`config.mk`:
```
export PLATFORM = ihp-sg13g2
export DESIGN_NAME = mem_port_arbiter_flat
export DESIGN_NICKNAME = d
export VERILOG_FILES = /design/src/rtl/mem_port_arbiter_if.sv /design/src/rtl/mem_port_arbiter.sv /design/src/flat_wrapper.sv
export SDC_FILE = /design/constraint.sdc
export NUM_CORES = 1
export LEC_CHECK = 0
export BUFFER_PORTS_ARGS = -buffer_cell sg13g2_buf_2
export CORE_MARGIN = 22
export CORE_UTILIZATION = 33
export DETAILED_ROUTE_END_ITERATION = 8
export PLACE_DENSITY = 0.61
export SLEW_MARGIN = 15
export SYNTH_ARGS = -nofsm -noshare
export SYNTH_HDL_FRONTEND = slang
export SYNTH_SLANG_ARGS = --single-unit
```
`constraint.sdc`:
```
create_clock -name clk -period 1.7 [get_ports clk]
set_clock_uncertainty 0.2 [all_clocks]
set_input_delay 0 -clock clk [delete_from_list [all_inputs] [get_ports clk]]
set_output_delay 0 -clock clk [all_outputs]
set_load 0.03 [all_outputs]
```
`src/rtl/mem_port_arbiter_if.sv`:
```
// rtl/mem_port_arbiter_if.sv - requester, grant and memory-side signal bundle for mem_port_arbiter
interface mem_port_arbiter_if #(
  parameter int AW = 16,
  parameter int DW = 32
);
  // requester 0 (core load/store port)
  logic          req0;
  logic          we0;
  logic [AW-1:0] addr0;
  logic [DW-1:0] wdata0;
  logic          gnt0;
  logic          rvalid0;
  logic [DW-1:0] rdata0;

  // requester 1 (DMA / debug master)
  logic          req1;
  logic          we1;
  logic [AW-1:0] addr1;
  logic [DW-1:0] wdata1;
  logic          gnt1;
  logic          rvalid1;
  logic [DW-1:0] rdata1;

  // memory subsystem side
  logic          mem_we;
  logic [AW-1:0] mem_addr;
  logic [DW-1:0] mem_wdata;
  logic [DW-1:0] mem_rdata;

  // status
  logic          owner;
  logic          busy;

  // arbiter view
  modport slave (
    input  req0, we0, addr0, wdata0,
    input  req1, we1, addr1, wdata1,
    input  mem_rdata,
    output gnt0, rvalid0, rdata0,
    output gnt1, rvalid1, rdata1,
    output mem_we, mem_addr, mem_wdata,
    output owner, busy
  );

  // requester / memory-model view
  modport master (
    output req0, we0, addr0, wdata0,
    output req1, we1, addr1, wdata1,
    output mem_rdata,
    input  gnt0, rvalid0, rdata0,
    input  gnt1, rvalid1, rdata1,
    input  mem_we, mem_addr, mem_wdata,
    input  owner, busy
  );
endinterface

```
`src/rtl/mem_port_arbiter.sv`:
```
// rtl/mem_port_arbiter.sv - two-requester round-robin arbiter for the shared data-memory port (option: ARB_FIXED_PRIO_EN)
module mem_port_arbiter #(
  parameter int AW        = 16,
  parameter int DW        = 32,
  parameter int MAX_BURST = 4
) (
  input logic              clk,
  input logic              reset,
  mem_port_arbiter_if.slave bus
);

  typedef enum logic [1:0] {
    IDLE = 2'd0,
    OWN0 = 2'd1,
    OWN1 = 2'd2
  } state_t;

  localparam logic [3:0] LP_LAST_BEAT = 4'(MAX_BURST - 1);

  state_t        r_state;
  logic          r_last_owner;
  logic [3:0]    r_beat_cnt;
  logic          r_rvalid0;
  logic          r_rvalid1;
  logic [DW-1:0] r_rdata0;
  logic [DW-1:0] r_rdata1;

  logic          w_own0;
  logic          w_own1;
  logic          w_acc0;
  logic          w_acc1;
  logic          w_rd0;
  logic          w_rd1;
  logic          w_last_beat;
  logic          w_idle_pick1;
  logic          w_preempt_by0;
  logic          w_burst_limit0;
  logic [AW-1:0] w_mem_addr;
  logic [DW-1:0] w_mem_wdata;

  // Arbitration policy knobs: fixed priority favours requester 0 everywhere,
  // round-robin alternates ties and caps every owner at MAX_BURST beats.
`ifdef ARB_FIXED_PRIO_EN
  assign w_idle_pick1   = 1'b0;
  assign w_preempt_by0  = bus.req0;
  assign w_burst_limit0 = 1'b0;
`else
  assign w_idle_pick1   = (r_last_owner == 1'b0);
  assign w_preempt_by0  = 1'b0;
  assign w_burst_limit0 = 1'b1;
`endif

  assign w_own0      = (r_state == OWN0);
  assign w_own1      = (r_state == OWN1);
  assign w_acc0      = bus.req0 & w_own0;
  assign w_acc1      = bus.req1 & w_own1;
  assign w_rd0       = w_acc0 & ~bus.we0;
  assign w_rd1       = w_acc1 & ~bus.we1;
  assign w_last_beat = (r_beat_cnt == LP_LAST_BEAT);

  // Ownership FSM: grant state, burst counter and round-robin history
  always_ff @(posedge clk) begin
    if (reset) begin
      r_state      <= IDLE;
      r_last_owner <= 1'b1;
      r_beat_cnt   <= '0;
    end else begin
      case (r_state)
        IDLE: begin
          if (bus.req0 && (!bus.req1 || !w_idle_pick1)) begin
            r_state      <= OWN0;
            r_last_owner <= 1'b0;
            r_beat_cnt   <= '0;
          end else if (bus.req1) begin
            r_state      <= OWN1;
            r_last_owner <= 1'b1;
            r_beat_cnt   <= '0;
          end
        end
        OWN0: begin
          if (!bus.req0) begin
            if (bus.req1) begin
              r_state      <= OWN1;
              r_last_owner <= 1'b1;
              r_beat_cnt   <= '0;
            end else begin
              r_state <= IDLE;
            end
          end else if (w_last_beat) begin
            if (bus.req1 && w_burst_limit0) begin
              r_state      <= OWN1;
              r_last_owner <= 1'b1;
              r_beat_cnt   <= '0;
            end else begin
              r_beat_cnt <= '0;
            end
          end else begin
            r_beat_cnt <= r_beat_cnt + 4'd1;
          end
        end
        OWN1: begin
          // a dropped req1 or a fixed-priority pre-emption both hand the port back
          if (!bus.req1 || w_preempt_by0) begin
            if (bus.req0) begin
              r_state      <= OWN0;
              r_last_owner <= 1'b0;
              r_beat_cnt   <= '0;
            end else begin
              r_state <= IDLE;
            end
          end else if (w_last_beat) begin
            if (bus.req0) begin
              r_state      <= OWN0;
              r_last_owner <= 1'b0;
              r_beat_cnt   <= '0;
            end else begin
              r_beat_cnt <= '0;
            end
          end else begin
            r_beat_cnt <= r_beat_cnt + 4'd1;
          end
        end
        default: begin
          r_state    <= IDLE;
          r_beat_cnt <= '0;
        end
      endcase
    end
  end

  // Read return: capture memory data at the acceptance edge, pulse rvalid one cycle later.
  // Tracks the requester that issued the beat, so it survives a same-edge handover.
  always_ff @(posedge clk) begin
    if (reset) begin
      r_rvalid0 <= 1'b0;
      r_rvalid1 <= 1'b0;
      r_rdata0  <= '0;
      r_rdata1  <= '0;
    end else begin
      r_rvalid0 <= w_rd0;
      r_rvalid1 <= w_rd1;
      if (w_rd0) begin
        r_rdata0 <= bus.mem_rdata;
      end
      if (w_rd1) begin
        r_rdata1 <= bus.mem_rdata;
      end
    end
  end

  // Memory-side mux: last_owner is the current owner in OWN states and the previous one in IDLE
  assign w_mem_addr  = r_last_owner ? bus.addr1  : bus.addr0;
  assign w_mem_wdata = r_last_owner ? bus.wdata1 : bus.wdata0;

  assign bus.mem_addr  = w_mem_addr;
  assign bus.mem_wdata = w_mem_wdata;
  assign bus.mem_we    = (w_acc0 & bus.we0) | (w_acc1 & bus.we1);

  assign bus.gnt0    = w_own0;
  assign bus.gnt1    = w_own1;
  assign bus.rvalid0 = r_rvalid0;
  assign bus.rvalid1 = r_rvalid1;
  assign bus.rdata0  = r_rdata0;
  assign bus.rdata1  = r_rdata1;
  assign bus.owner   = r_last_owner;
  assign bus.busy    = (r_state != IDLE);

endmodule

```
`src/flat_wrapper.sv`:
```
// flat-port wrapper written by rule: the top's interface ports become plain ports
module mem_port_arbiter_flat 
#(
  parameter int AW        = 16,
  parameter int DW        = 32,
  parameter int MAX_BURST = 4
)
  (clk, reset, bus_req0, bus_we0, bus_addr0, bus_wdata0, bus_req1, bus_we1, bus_addr1, bus_wdata1, bus_mem_rdata, bus_gnt0, bus_rvalid0, bus_rdata0, bus_gnt1, bus_rvalid1, bus_rdata1, bus_mem_we, bus_mem_addr, bus_mem_wdata, bus_owner, bus_busy);
  mem_port_arbiter_if #(.AW(AW), .DW(DW)) bus_i ();
  input logic clk;
  input logic reset;
  input wire logic [$bits(bus_i.req0)-1:0] bus_req0;
  input wire logic [$bits(bus_i.we0)-1:0] bus_we0;
  input wire logic [$bits(bus_i.addr0)-1:0] bus_addr0;
  input wire logic [$bits(bus_i.wdata0)-1:0] bus_wdata0;
  input wire logic [$bits(bus_i.req1)-1:0] bus_req1;
  input wire logic [$bits(bus_i.we1)-1:0] bus_we1;
  input wire logic [$bits(bus_i.addr1)-1:0] bus_addr1;
  input wire logic [$bits(bus_i.wdata1)-1:0] bus_wdata1;
  input wire logic [$bits(bus_i.mem_rdata)-1:0] bus_mem_rdata;
  output wire logic [$bits(bus_i.gnt0)-1:0] bus_gnt0;
  output wire logic [$bits(bus_i.rvalid0)-1:0] bus_rvalid0;
  output wire logic [$bits(bus_i.rdata0)-1:0] bus_rdata0;
  output wire logic [$bits(bus_i.gnt1)-1:0] bus_gnt1;
  output wire logic [$bits(bus_i.rvalid1)-1:0] bus_rvalid1;
  output wire logic [$bits(bus_i.rdata1)-1:0] bus_rdata1;
  output wire logic [$bits(bus_i.mem_we)-1:0] bus_mem_we;
  output wire logic [$bits(bus_i.mem_addr)-1:0] bus_mem_addr;
  output wire logic [$bits(bus_i.mem_wdata)-1:0] bus_mem_wdata;
  output wire logic [$bits(bus_i.owner)-1:0] bus_owner;
  output wire logic [$bits(bus_i.busy)-1:0] bus_busy;
  assign bus_i.req0 = bus_req0;
  assign bus_i.we0 = bus_we0;
  assign bus_i.addr0 = bus_addr0;
  assign bus_i.wdata0 = bus_wdata0;
  assign bus_i.req1 = bus_req1;
  assign bus_i.we1 = bus_we1;
  assign bus_i.addr1 = bus_addr1;
  assign bus_i.wdata1 = bus_wdata1;
  assign bus_i.mem_rdata = bus_mem_rdata;
  assign bus_gnt0 = bus_i.gnt0;
  assign bus_rvalid0 = bus_i.rvalid0;
  assign bus_rdata0 = bus_i.rdata0;
  assign bus_gnt1 = bus_i.gnt1;
  assign bus_rvalid1 = bus_i.rvalid1;
  assign bus_rdata1 = bus_i.rdata1;
  assign bus_mem_we = bus_i.mem_we;
  assign bus_mem_addr = bus_i.mem_addr;
  assign bus_mem_wdata = bus_i.mem_wdata;
  assign bus_owner = bus_i.owner;
  assign bus_busy = bus_i.busy;
  mem_port_arbiter #(.AW(AW), .DW(DW), .MAX_BURST(MAX_BURST)) u_core (.clk(clk), .reset(reset), .bus(bus_i));
endmodule
```
======== After elaboration in Yosys (flattened, before gate mapping) ========
Cells that the tools add are included.
word-level totals
  bits of input ports ..................... 134
  flip-flop bits (word level) ............. 73
  output and inout bits ................... 119
  logic and storage cells ................. 59
cells by class
  multiplexer cells ....................... 27
  eq/ne operators ......................... 7
  add/subtract/negate cells ............... 1
  bitwise operators ....................... 9
  reduce and logical (&&, ||, !) cells .... 8
operators with widths
  operator                                                               count
  32-bit 2-to-1 mux                                                      1
  4-bit 2-to-1 mux                                                       6
  16-bit 2-to-1 mux                                                      1
  2-bit 2-to-1 mux                                                       8
  3-bit != test, second input constant                                   4
  4-bit case mux with 3 select lines                                     1
  1-bit 2-to-1 mux                                                       8
  1-bit bitwise AND                                                      6
  2-bit case mux with 3 select lines                                     1
  3-bit AND reduction                                                    2
  4-bit by 1-bit adder with 4-bit output, second input constant          1
  4-bit by 2-bit equality test with 1-bit output, second input constant  1
  1-bit case mux with 3 select lines                                     1
  3-bit nonzero test                                                     1
  2-bit by 1-bit equality test with 1-bit output, second input constant  1
  2-bit equality test, second input constant                             1
  2-bit zero test                                                        1
  1-bit NOT                                                              2
  2-bit nonzero test                                                     1
  1-bit logical AND                                                      1
  1-bit zero test                                                        1
  1-bit logical OR                                                       1
  1-bit OR                                                               1

======== Depth between registers and ports, before layout ========
Gate-level depths: netlist (run 1).
  depth in word-level cells ............... 5
  depth in mapped cells ................... 8
  mapped depth without buffers ............ 4

======== Worst setup path after synthesis (run 1) ========
No wires, ideal clock.
  path type ............................... register to register
  start ................................... reg u_core.r_state[1]
  end ..................................... reg u_core.r_rdata1[10] (netlist: u_core.bus.rdata1[10])
  clock period less this slack ............ 1366 ps
  arrival ................................. 1034 ps
  data required time ...................... 1368 ps
  setup slack ............................. 334 ps
  path buffers ............................ 2
  library setup time ...................... 132 ps
  stages on the path, launching flop included .. 7
  cell sequence ........................... dfrbpq_1 -> nor2b_1 -> nand3b_1 -> buf_2 -> buf_4 -> nand2_1 -> a21oi_2
between the ends
  cells in the longest elaborated chain, start to end .. 3
RTL lines
  element                 line                     text
  start, declared         mem_port_arbiter.sv:20   state_t r_state;
  start signal, assigned  mem_port_arbiter.sv:64   r_state <= IDLE;
  start signal, assigned  mem_port_arbiter.sv:71   r_state <= OWN0;
  start signal, assigned  mem_port_arbiter.sv:75   r_state <= OWN1;
  2-bit equality test     mem_port_arbiter.sv:54   assign w_own1 = (r_state == OWN1);
  named net bus_gnt1      flat_wrapper.sv:24       output wire logic [$bits(bus_i.gnt1)-1:0] bus_gnt1;
  1-bit bitwise AND       mem_port_arbiter.sv:56   assign w_acc1 = bus.req1 & w_own1;
  1-bit bitwise AND       mem_port_arbiter.sv:58   assign w_rd1 = w_acc1 & ~bus.we1;
  end signal, assigned    mem_port_arbiter.sv:146  r_rdata1 <= bus.mem_rdata;
  end, declared           mem_port_arbiter.sv:26   logic [DW-1:0] r_rdata1;
The timed path passes the listed nets, and every way through them passes these cells.
A chain may end at the register's enable or synchronous reset.

======== Worst setup path after layout (run 1) ========
  start ................................... reg u_core.r_state[1]
  end ..................................... reg u_core.r_rdata1[31] (netlist: u_core.bus.rdata1[31])
between the ends
  cells in the longest elaborated chain, start to end .. 3
RTL lines
  element              line
  2-bit equality test  mem_port_arbiter.sv:54
  1-bit bitwise AND    mem_port_arbiter.sv:56
  1-bit bitwise AND    mem_port_arbiter.sv:58
Every way passes these cells.

==> reports/qor.yml, run 1 <==
outcome: "finished, violations left"
violations: "fanout limit"
critPathRequiredTime_ns: 1.67
drt_pass1_iterations: 4
root_buffer: "buf_8"
max_slew_margin_pct: 89.95
cts_made_buffers: 17
critical_path_class: "reg2reg"
ys.warnings.count: 1
setup.worst_path.end_class: "flip-flop"
start_util_pct: 34.01
taps: 0
setup_viol: 0
gp_congestion: 0.6513
crit_path_start_kind: "flip-flop"
drive_gt1_share_pct: 41.79
synth_most_common_cell: "nand2_1"
wire_per_inst_um: 27.54
drv_fanout: 1
rows: 38
numPortBuffers: 252
hold_violations: 0
ant_nets: 0
clk_latency_ns: 0.29
yosys-top-cells-area: "dfrbpq_1, mux2_1, nand2_1, a21oi_2, a21oi_1"
wl_um: 22470
io_pins: 253
syn_to_final_growth_pct: 60.18
synth-seq-cells: 73
yosysTopAreaCellShare_pct: 49.67
fin_nets: 945
synthSimpleGateAreaFrac_pct: 19.56
die_area_um2: 36750
cts_max_path_buffers: 2
viasPerCell: 4.870
final_max_slew_viol_count: 0
worst_slack_ns: 0.1014
syn_area_um2: 7200
antenna_found_initial: 0
worstPathCellList: "buf_2 > inv_4 > nor4_2 > buf_8 > buf_1 > nand2_2 > dlygate4sd3_1 > a21oi_2"
cp_max_fo: 8
dp_hpwl_um: 18800
fin_crit_ns: 1.599
drtIter0Drc: 154
cap_violations: 0
synth_mux_area_share_pct: 12.10
preCtsSetupSlack_ns: 0.2630
grt-ovfl-total: 0
synth_ff_type: "dfrbpq_1"
htree_levels: 4
slowest_stage: "dlygate4sd3_1"
core_area_um2: 21170
avgSynthCellArea_um2: 17.86
yosysUniqueCellTypes: 30
fin_crit_sh_pct: 94.03
drc: 0
synthTopCellsByCount: "nand2_1, dfrbpq_1, mux2_1"
cp.arrival_ns: 1.57
clk_pin_slew_ns: 0.03
grt_pass1_wl_um: 32600
vdd_drop_max_v: 0.009080
dieWidth_um: 191.7
synth_top_area_cell: "dfrbpq_1"
hold_class: "in2out"
post-cts-setup-buffers: 0
synth_comb_area_leader: "simple AND/OR/NAND/NOR gates"
grt_use_total_pct: 7.980
num_vias: 3974
fmax_mhz: 625.6
fill_cells: 1173
cts_tree: "built"
numClockSinks: 73
synthXorXnorAreaFrac_pct: 0
synthCells: 403
cpPeakStageDelay_ns: 0.38
grt_max_degree: 17
synth_compound_area_share_pct: 12.63
seq_area_frac_synth_pct: 49.67
p_leak_nw: 689.5
fin_setup_tns_ns: 0
antenna_cells: 0
chipHeight_um: 191.7
grt_pass1_vias: 4365
rsz0062_at_grt: "no"
worstMarginPinSlew_ns: 0.2520
pwr_density_cell_nw_per_um2: 468.0
[worst paths after layout]
path	slack [ns]	cells past startpoint	to	startpoint
setup / recovery	0.10	8	u_core.bus.rdata1[31]	u_core.r_state[1]
hold / removal	0.04	3	bus_mem_addr[13]	bus_addr1[13]
setup reg to reg	0.10	8	u_core.bus.rdata1[31]	u_core.r_state[1]
hold reg to reg	0.10	2	u_core.bus.rdata0[0]	u_core.bus.rdata0[0]
[power by group]
group / internal, W / switching [W] / total, W
Combinational: 0.000434 / 0.000536 / 0.000970
Sequential: 0.00241 / 0.0000283 / 0.00244
Clock: 0.00142 / 0.000571 / 0.00199
[through the flow]
step / cell area (µm²) / utilization, % / hold WS, ns / std cells / total power (W)
floorplan: 7722 / - / -0.1008 / 475 / 0.003014
global placement: 10010 / 47.27 / -0.02317 / 747 / 0.003356
detailed placement: 10010 / 47.27 / -0.02135 / 747 / 0.003366
CTS: 11530 / 54.47 / 0.04379 / 816 / 0.005436
global route: 11530 / 54.48 / 0.05120 / 816 / 0.005573
finish: 11530 / 54.48 / 0.04366 / 816 / 0.005397
[cell type report]
class / count / area (µm²) / area share [%]
clock buffers: 17 / 749.3 / 6.498
clock inverters: 7 / 38.10 / 0.3304
inverters: 4 / 39.92 / 0.3461
multi-input cells: 295 / 3188 / 27.64
flip-flops and latches: 73 / 3576 / 31.01
tie cells: 73 / 529.8 / 4.594
repair buffers: 347 / 3411 / 29.58
[timing repair]
item	in CTS	in global routing
gates resized for setup	0	2
endpoints found under the setup margin	0	7
hold buffers	45	0
hold endpoints to repair	73	0
[state kept, by name, indices dropped and copies added (netlist names)]
signal	cells
u_core.bus.rvalid0	1
u_core.bus.rdata0	32
u_core.bus.rvalid1	1
u_core.bus.owner	1
u_core.r_state	2
u_core.r_beat_cnt	4
u_core.bus.rdata1	32
[critical path: cells and delay by family, from the launching register on]
kind | cells | cell delay [ns]
buffers and inverters | 5 | 0.80
AND/OR/NAND/NOR | 2 | 0.23
flip-flops | 1 | 0.19
AO/OA/AOI/OAI | 1 | 0.05
[cell families after synthesis]
family | Yosys count
flip-flops | 73
AND/OR/NAND/NOR | 166
other | 1
buffers and inverters | 34
AO/OA/AOI/OAI | 81
multiplexers | 48
[routing by layer]
| layer | part of all wire (%) | routed length [µm] | track usage, % |
|---|---|---|---|
| Metal5 | 0 | 0 | 0 |
| Metal4 | 1.5 | 329 | 0.3550 |
| Metal3 | 52 | 11600 | 14.36 |
| Metal2 | 47 | 10540 | 17.54 |
[placed cells by master, fill, tap and decap left out, drive strengths merged, types with 2 or more instances in the layout]
cell / synthesis / final
nand3: 7 / 7
tiehi: 1 / 73
nand3b: 6 / 6
a21oi: 73 / 73
nand2: 134 / 134
mux2: 48 / 48
inv: 4 / 11
o21ai: 5 / 5
nor2b: 2 / 2
or2: 2 / 2
and2: 2 / 2
buf: 30 / 319
dlygate4sd3: 0 / 45
nor2: 8 / 8
dfrbpq: 73 / 73
Note: power is estimated with default switching activity, not from simulation.
==> run 2, diff against run 1 <==
--- a/config.mk
+++ b/config.mk
@@ -5,11 +5,12 @@
 export SDC_FILE = /design/constraint.sdc
 export NUM_CORES = 1
 export LEC_CHECK = 0
+export ABC_AREA = 1
 export BUFFER_PORTS_ARGS = -buffer_cell sg13g2_buf_2
 export CORE_MARGIN = 22
 export CORE_UTILIZATION = 33
 export DETAILED_ROUTE_END_ITERATION = 8
-export PLACE_DENSITY = 0.61
+export PLACE_DENSITY = 0.62
 export SLEW_MARGIN = 15
 export SYNTH_ARGS = -nofsm -noshare
 export SYNTH_HDL_FRONTEND = slang
==> run 2 against run 1 <==
  * The run still ends with fanout limit unresolved
  * Via count is 0.98% lower
  * Sequential share of layout area is 1.3 points higher
  * Final cell count shrank 0.37%
  * Sequential power is 4% higher
  * Synthesized cell count increased by 0.99%
  * Routed wire length fell by 6.8%
  * Critical endpoint is now u_core.r_beat_cnt[3]
  * Largest cell class unchanged
  * Largest power group unchanged
==> reports/qor.yml, run 2 <==
numPortBuffers: 252
setup_viol: 0
drt_pass1_iterations: 6
rr_endpoint: "u_core.r_beat_cnt[3]"
cts-resized-gates: 0
fin_nets: 942
dieWidth_um: 186.9
cpPeakStageDelay_ns: 0.39
cap_violations: 0
wire_per_inst_um: 25.77
hold_violations: 0
final_cell_area_um2: 11060
gr-usage-metal2_pct: 20.06
io_pins: 253
fill_cells: 1099
drive_gt1_share_pct: 33.83
antenna_found_initial: 0
slowest_stage: "dlygate4sd3_1"
worst_slack_ns: 0.07097
numClockSinks: 73
crit_cells: 8
ant_nets: 0
drtIter0Drc: 215
synthTopCellsByCount: "dfrbpq_1, inv_1, a21oi_1, o21ai_1, mux2_1"
final_util_pct: 55.47
cp.arrival_ns: 1.60
num_vias: 3935
crit_path_start_kind: "primary input"
synthCells: 407
grt_pass1_wl_um: 29790
gp_congestion: 0.6147
syn_to_final_growth_pct: 64.05
avgSynthCellArea_um2: 16.57
chipHeight_um: 186.9
preCtsSetupSlack_ns: 0.2844
cts_max_path_buffers: 2
fin_crit_ns: 1.629
yosysTopAreaCellShare_pct: 53.04
syn_area_um2: 6742
layout.cells.most_common_list: "buf_2, inv_1, dfrbpq_1, tiehi"
max_slew_margin_pct: 91.19
yosysUniqueCellTypes: 21
p_leak_nw: 643.1
grt_max_degree: 17
drv_fanout: 1
critPathLaunch: "bus_req1"
rows: 37
pwr_density_cell_nw_per_um2: 509.2
rr_worst_depth: 6
r2r_setup_slack_ns: 0.26
htree_levels: 4
dp_hpwl_um: 17880
ys.warnings.count: 1
final_common_cell: "buf_2"
clk_latency_ns: 0.29
cts_made_buffers: 17
outcome: "finished, violations left"
synth_top_area_cell: "dfrbpq_1"
cts_tree: "built"
setup.worst_path.end_class: "flip-flop"
grt_pass1_vias: 4032
hold_ws_ns: 0.04556
vdd_drop_max_v: 0.005371
rr_startpoint: "u_core.r_state[1]"
core_area_um2: 19940
top_usage_layer: "Metal2"
synth_most_common_cell: "dfrbpq_1"
violations: "fanout limit"
taps: 0
fmax_mhz: 613.9
critical_path.top_delay_family: "buffers and inverters"
metal3_usage_pct: 12.06
yosys-top-cells-area: "dfrbpq_1, mux2_1, a21oi_1, o21ai_1, inv_1"
fin_crit_sh_pct: 95.83
antenna_cells: 0
crit_buf_inv: 4
placed_area_um2: 9622
grt_use_total_pct: 7.839
start_util_pct: 33.82
viasPerCell: 4.840
hold_class: "in2out"
wl_um: 20950
clk_pin_slew_ns: 0.03
worstMarginPinSlew_ns: 0.2208
critical_path_class: "in2reg"
crit_path_end: "u_core.r_beat_cnt[3]"
synth-seq-cells: 73
drc: 0
cp_max_fo: 5
critPathRequiredTime_ns: 1.67
synth_ff_type: "dfrbpq_1"
final_max_slew_viol_count: 0
seq_area_frac_synth_pct: 53.04
grt-ovfl-total: 0
root_buffer: "buf_8"
worstPathCellList: "dlygate4sd3_1 > buf_2 > nor2_1 > dlygate4sd3_1 > o21ai_1 > nand2b_1 > a21oi_1 > dlygate4sd3_1"
die_area_um2: 34940
use_metal4_pct: 0.1835
crit_top_cell: "dlygate4sd3_1"
-- run 2: changes by cell type after synthesis, sizes merged, moves of 3 or more --
cell,before,now
nor2,8,14
inv,4,72
nand2,134,19
o21ai,5,67
buf,30,27
nand3b,6,0
a21oi,73,67
-- run 2: power breakdown --
group | switching [W] | internal, W
Sequential | 0.0000474 | 0.00248
Clock | 0.000580 | 0.00142
Combinational | 0.000625 | 0.000480
-- run 2: worst min-delay path, cell delays in order --
cell and delay (ns):
buf_2 0.05, mux2_1 0.08, buf_2 0.11
-- run 2: worst min path at each step --
stage | to | start | slack (ns) | cells past startpoint
after floorplan | u_core.r_beat_cnt[3] | reset | -0.15 | 1
after global placement | u_core.r_beat_cnt[3] | reset | -0.01 | 2
after detailed placement | u_core.r_beat_cnt[3] | reset | -0.001 | 2
after CTS | bus_mem_wdata[26] | bus_wdata1[26] | 0.05 | 3
after global routing | u_core.bus.rvalid0 | reset | 0.05 | 3
final | bus_mem_addr[2] | bus_addr1[2] | 0.05 | 3
-- run 2: what timing repair did --
item | in CTS | in global routing
hold buffers | 39 | 0
endpoints found under the hold margin | 73 | 0
setup buffers | 0 | 2
endpoints found under the setup margin | 0 | 1
-- run 2: cells by family (layout without fill, tap and decap cells) --
logic type	count (synthesis)	after routing	synth area share, %
AND/OR/NAND/NOR	51	51	6.082
flip-flops	73	73	53.04
buffers and inverters	99	433	9.634
AO/OA/AOI/OAI	135	135	18.22
multiplexers	48	48	12.92
other	1	73	0.1076
-- run 2: layout make-up --
type	instances	area, µm²	area share [%]
clock buffer	17	749.3	6.775
clock inverter	7	38.10	0.3445
inverter	72	395.5	3.576
multi-input combinational	234	2509	22.69
tie	73	529.8	4.790
timing repair buffer	337	3262	29.49
sequential	73	3576	32.33
-- run 2: per-layer routing --
metal	vias up	wire length [µm]
Metal1	2143	-
Metal4	0	433
Metal2	1740	11120
Metal5	-	0
Metal3	52	9392
-- run 2: stage by stage --
stage / std cells / total power [W] / setup TNS (ns)
2_1_floorplan: 479 / 0.003181 / 0
3_3_place_gp: 748 / 0.003582 / 0
3_5_place_dp: 748 / 0.003598 / 0
4_1_cts: 811 / 0.005684 / 0
5_1_grt: 813 / 0.005829 / -0.006435
6_report: 813 / 0.005632 / 0
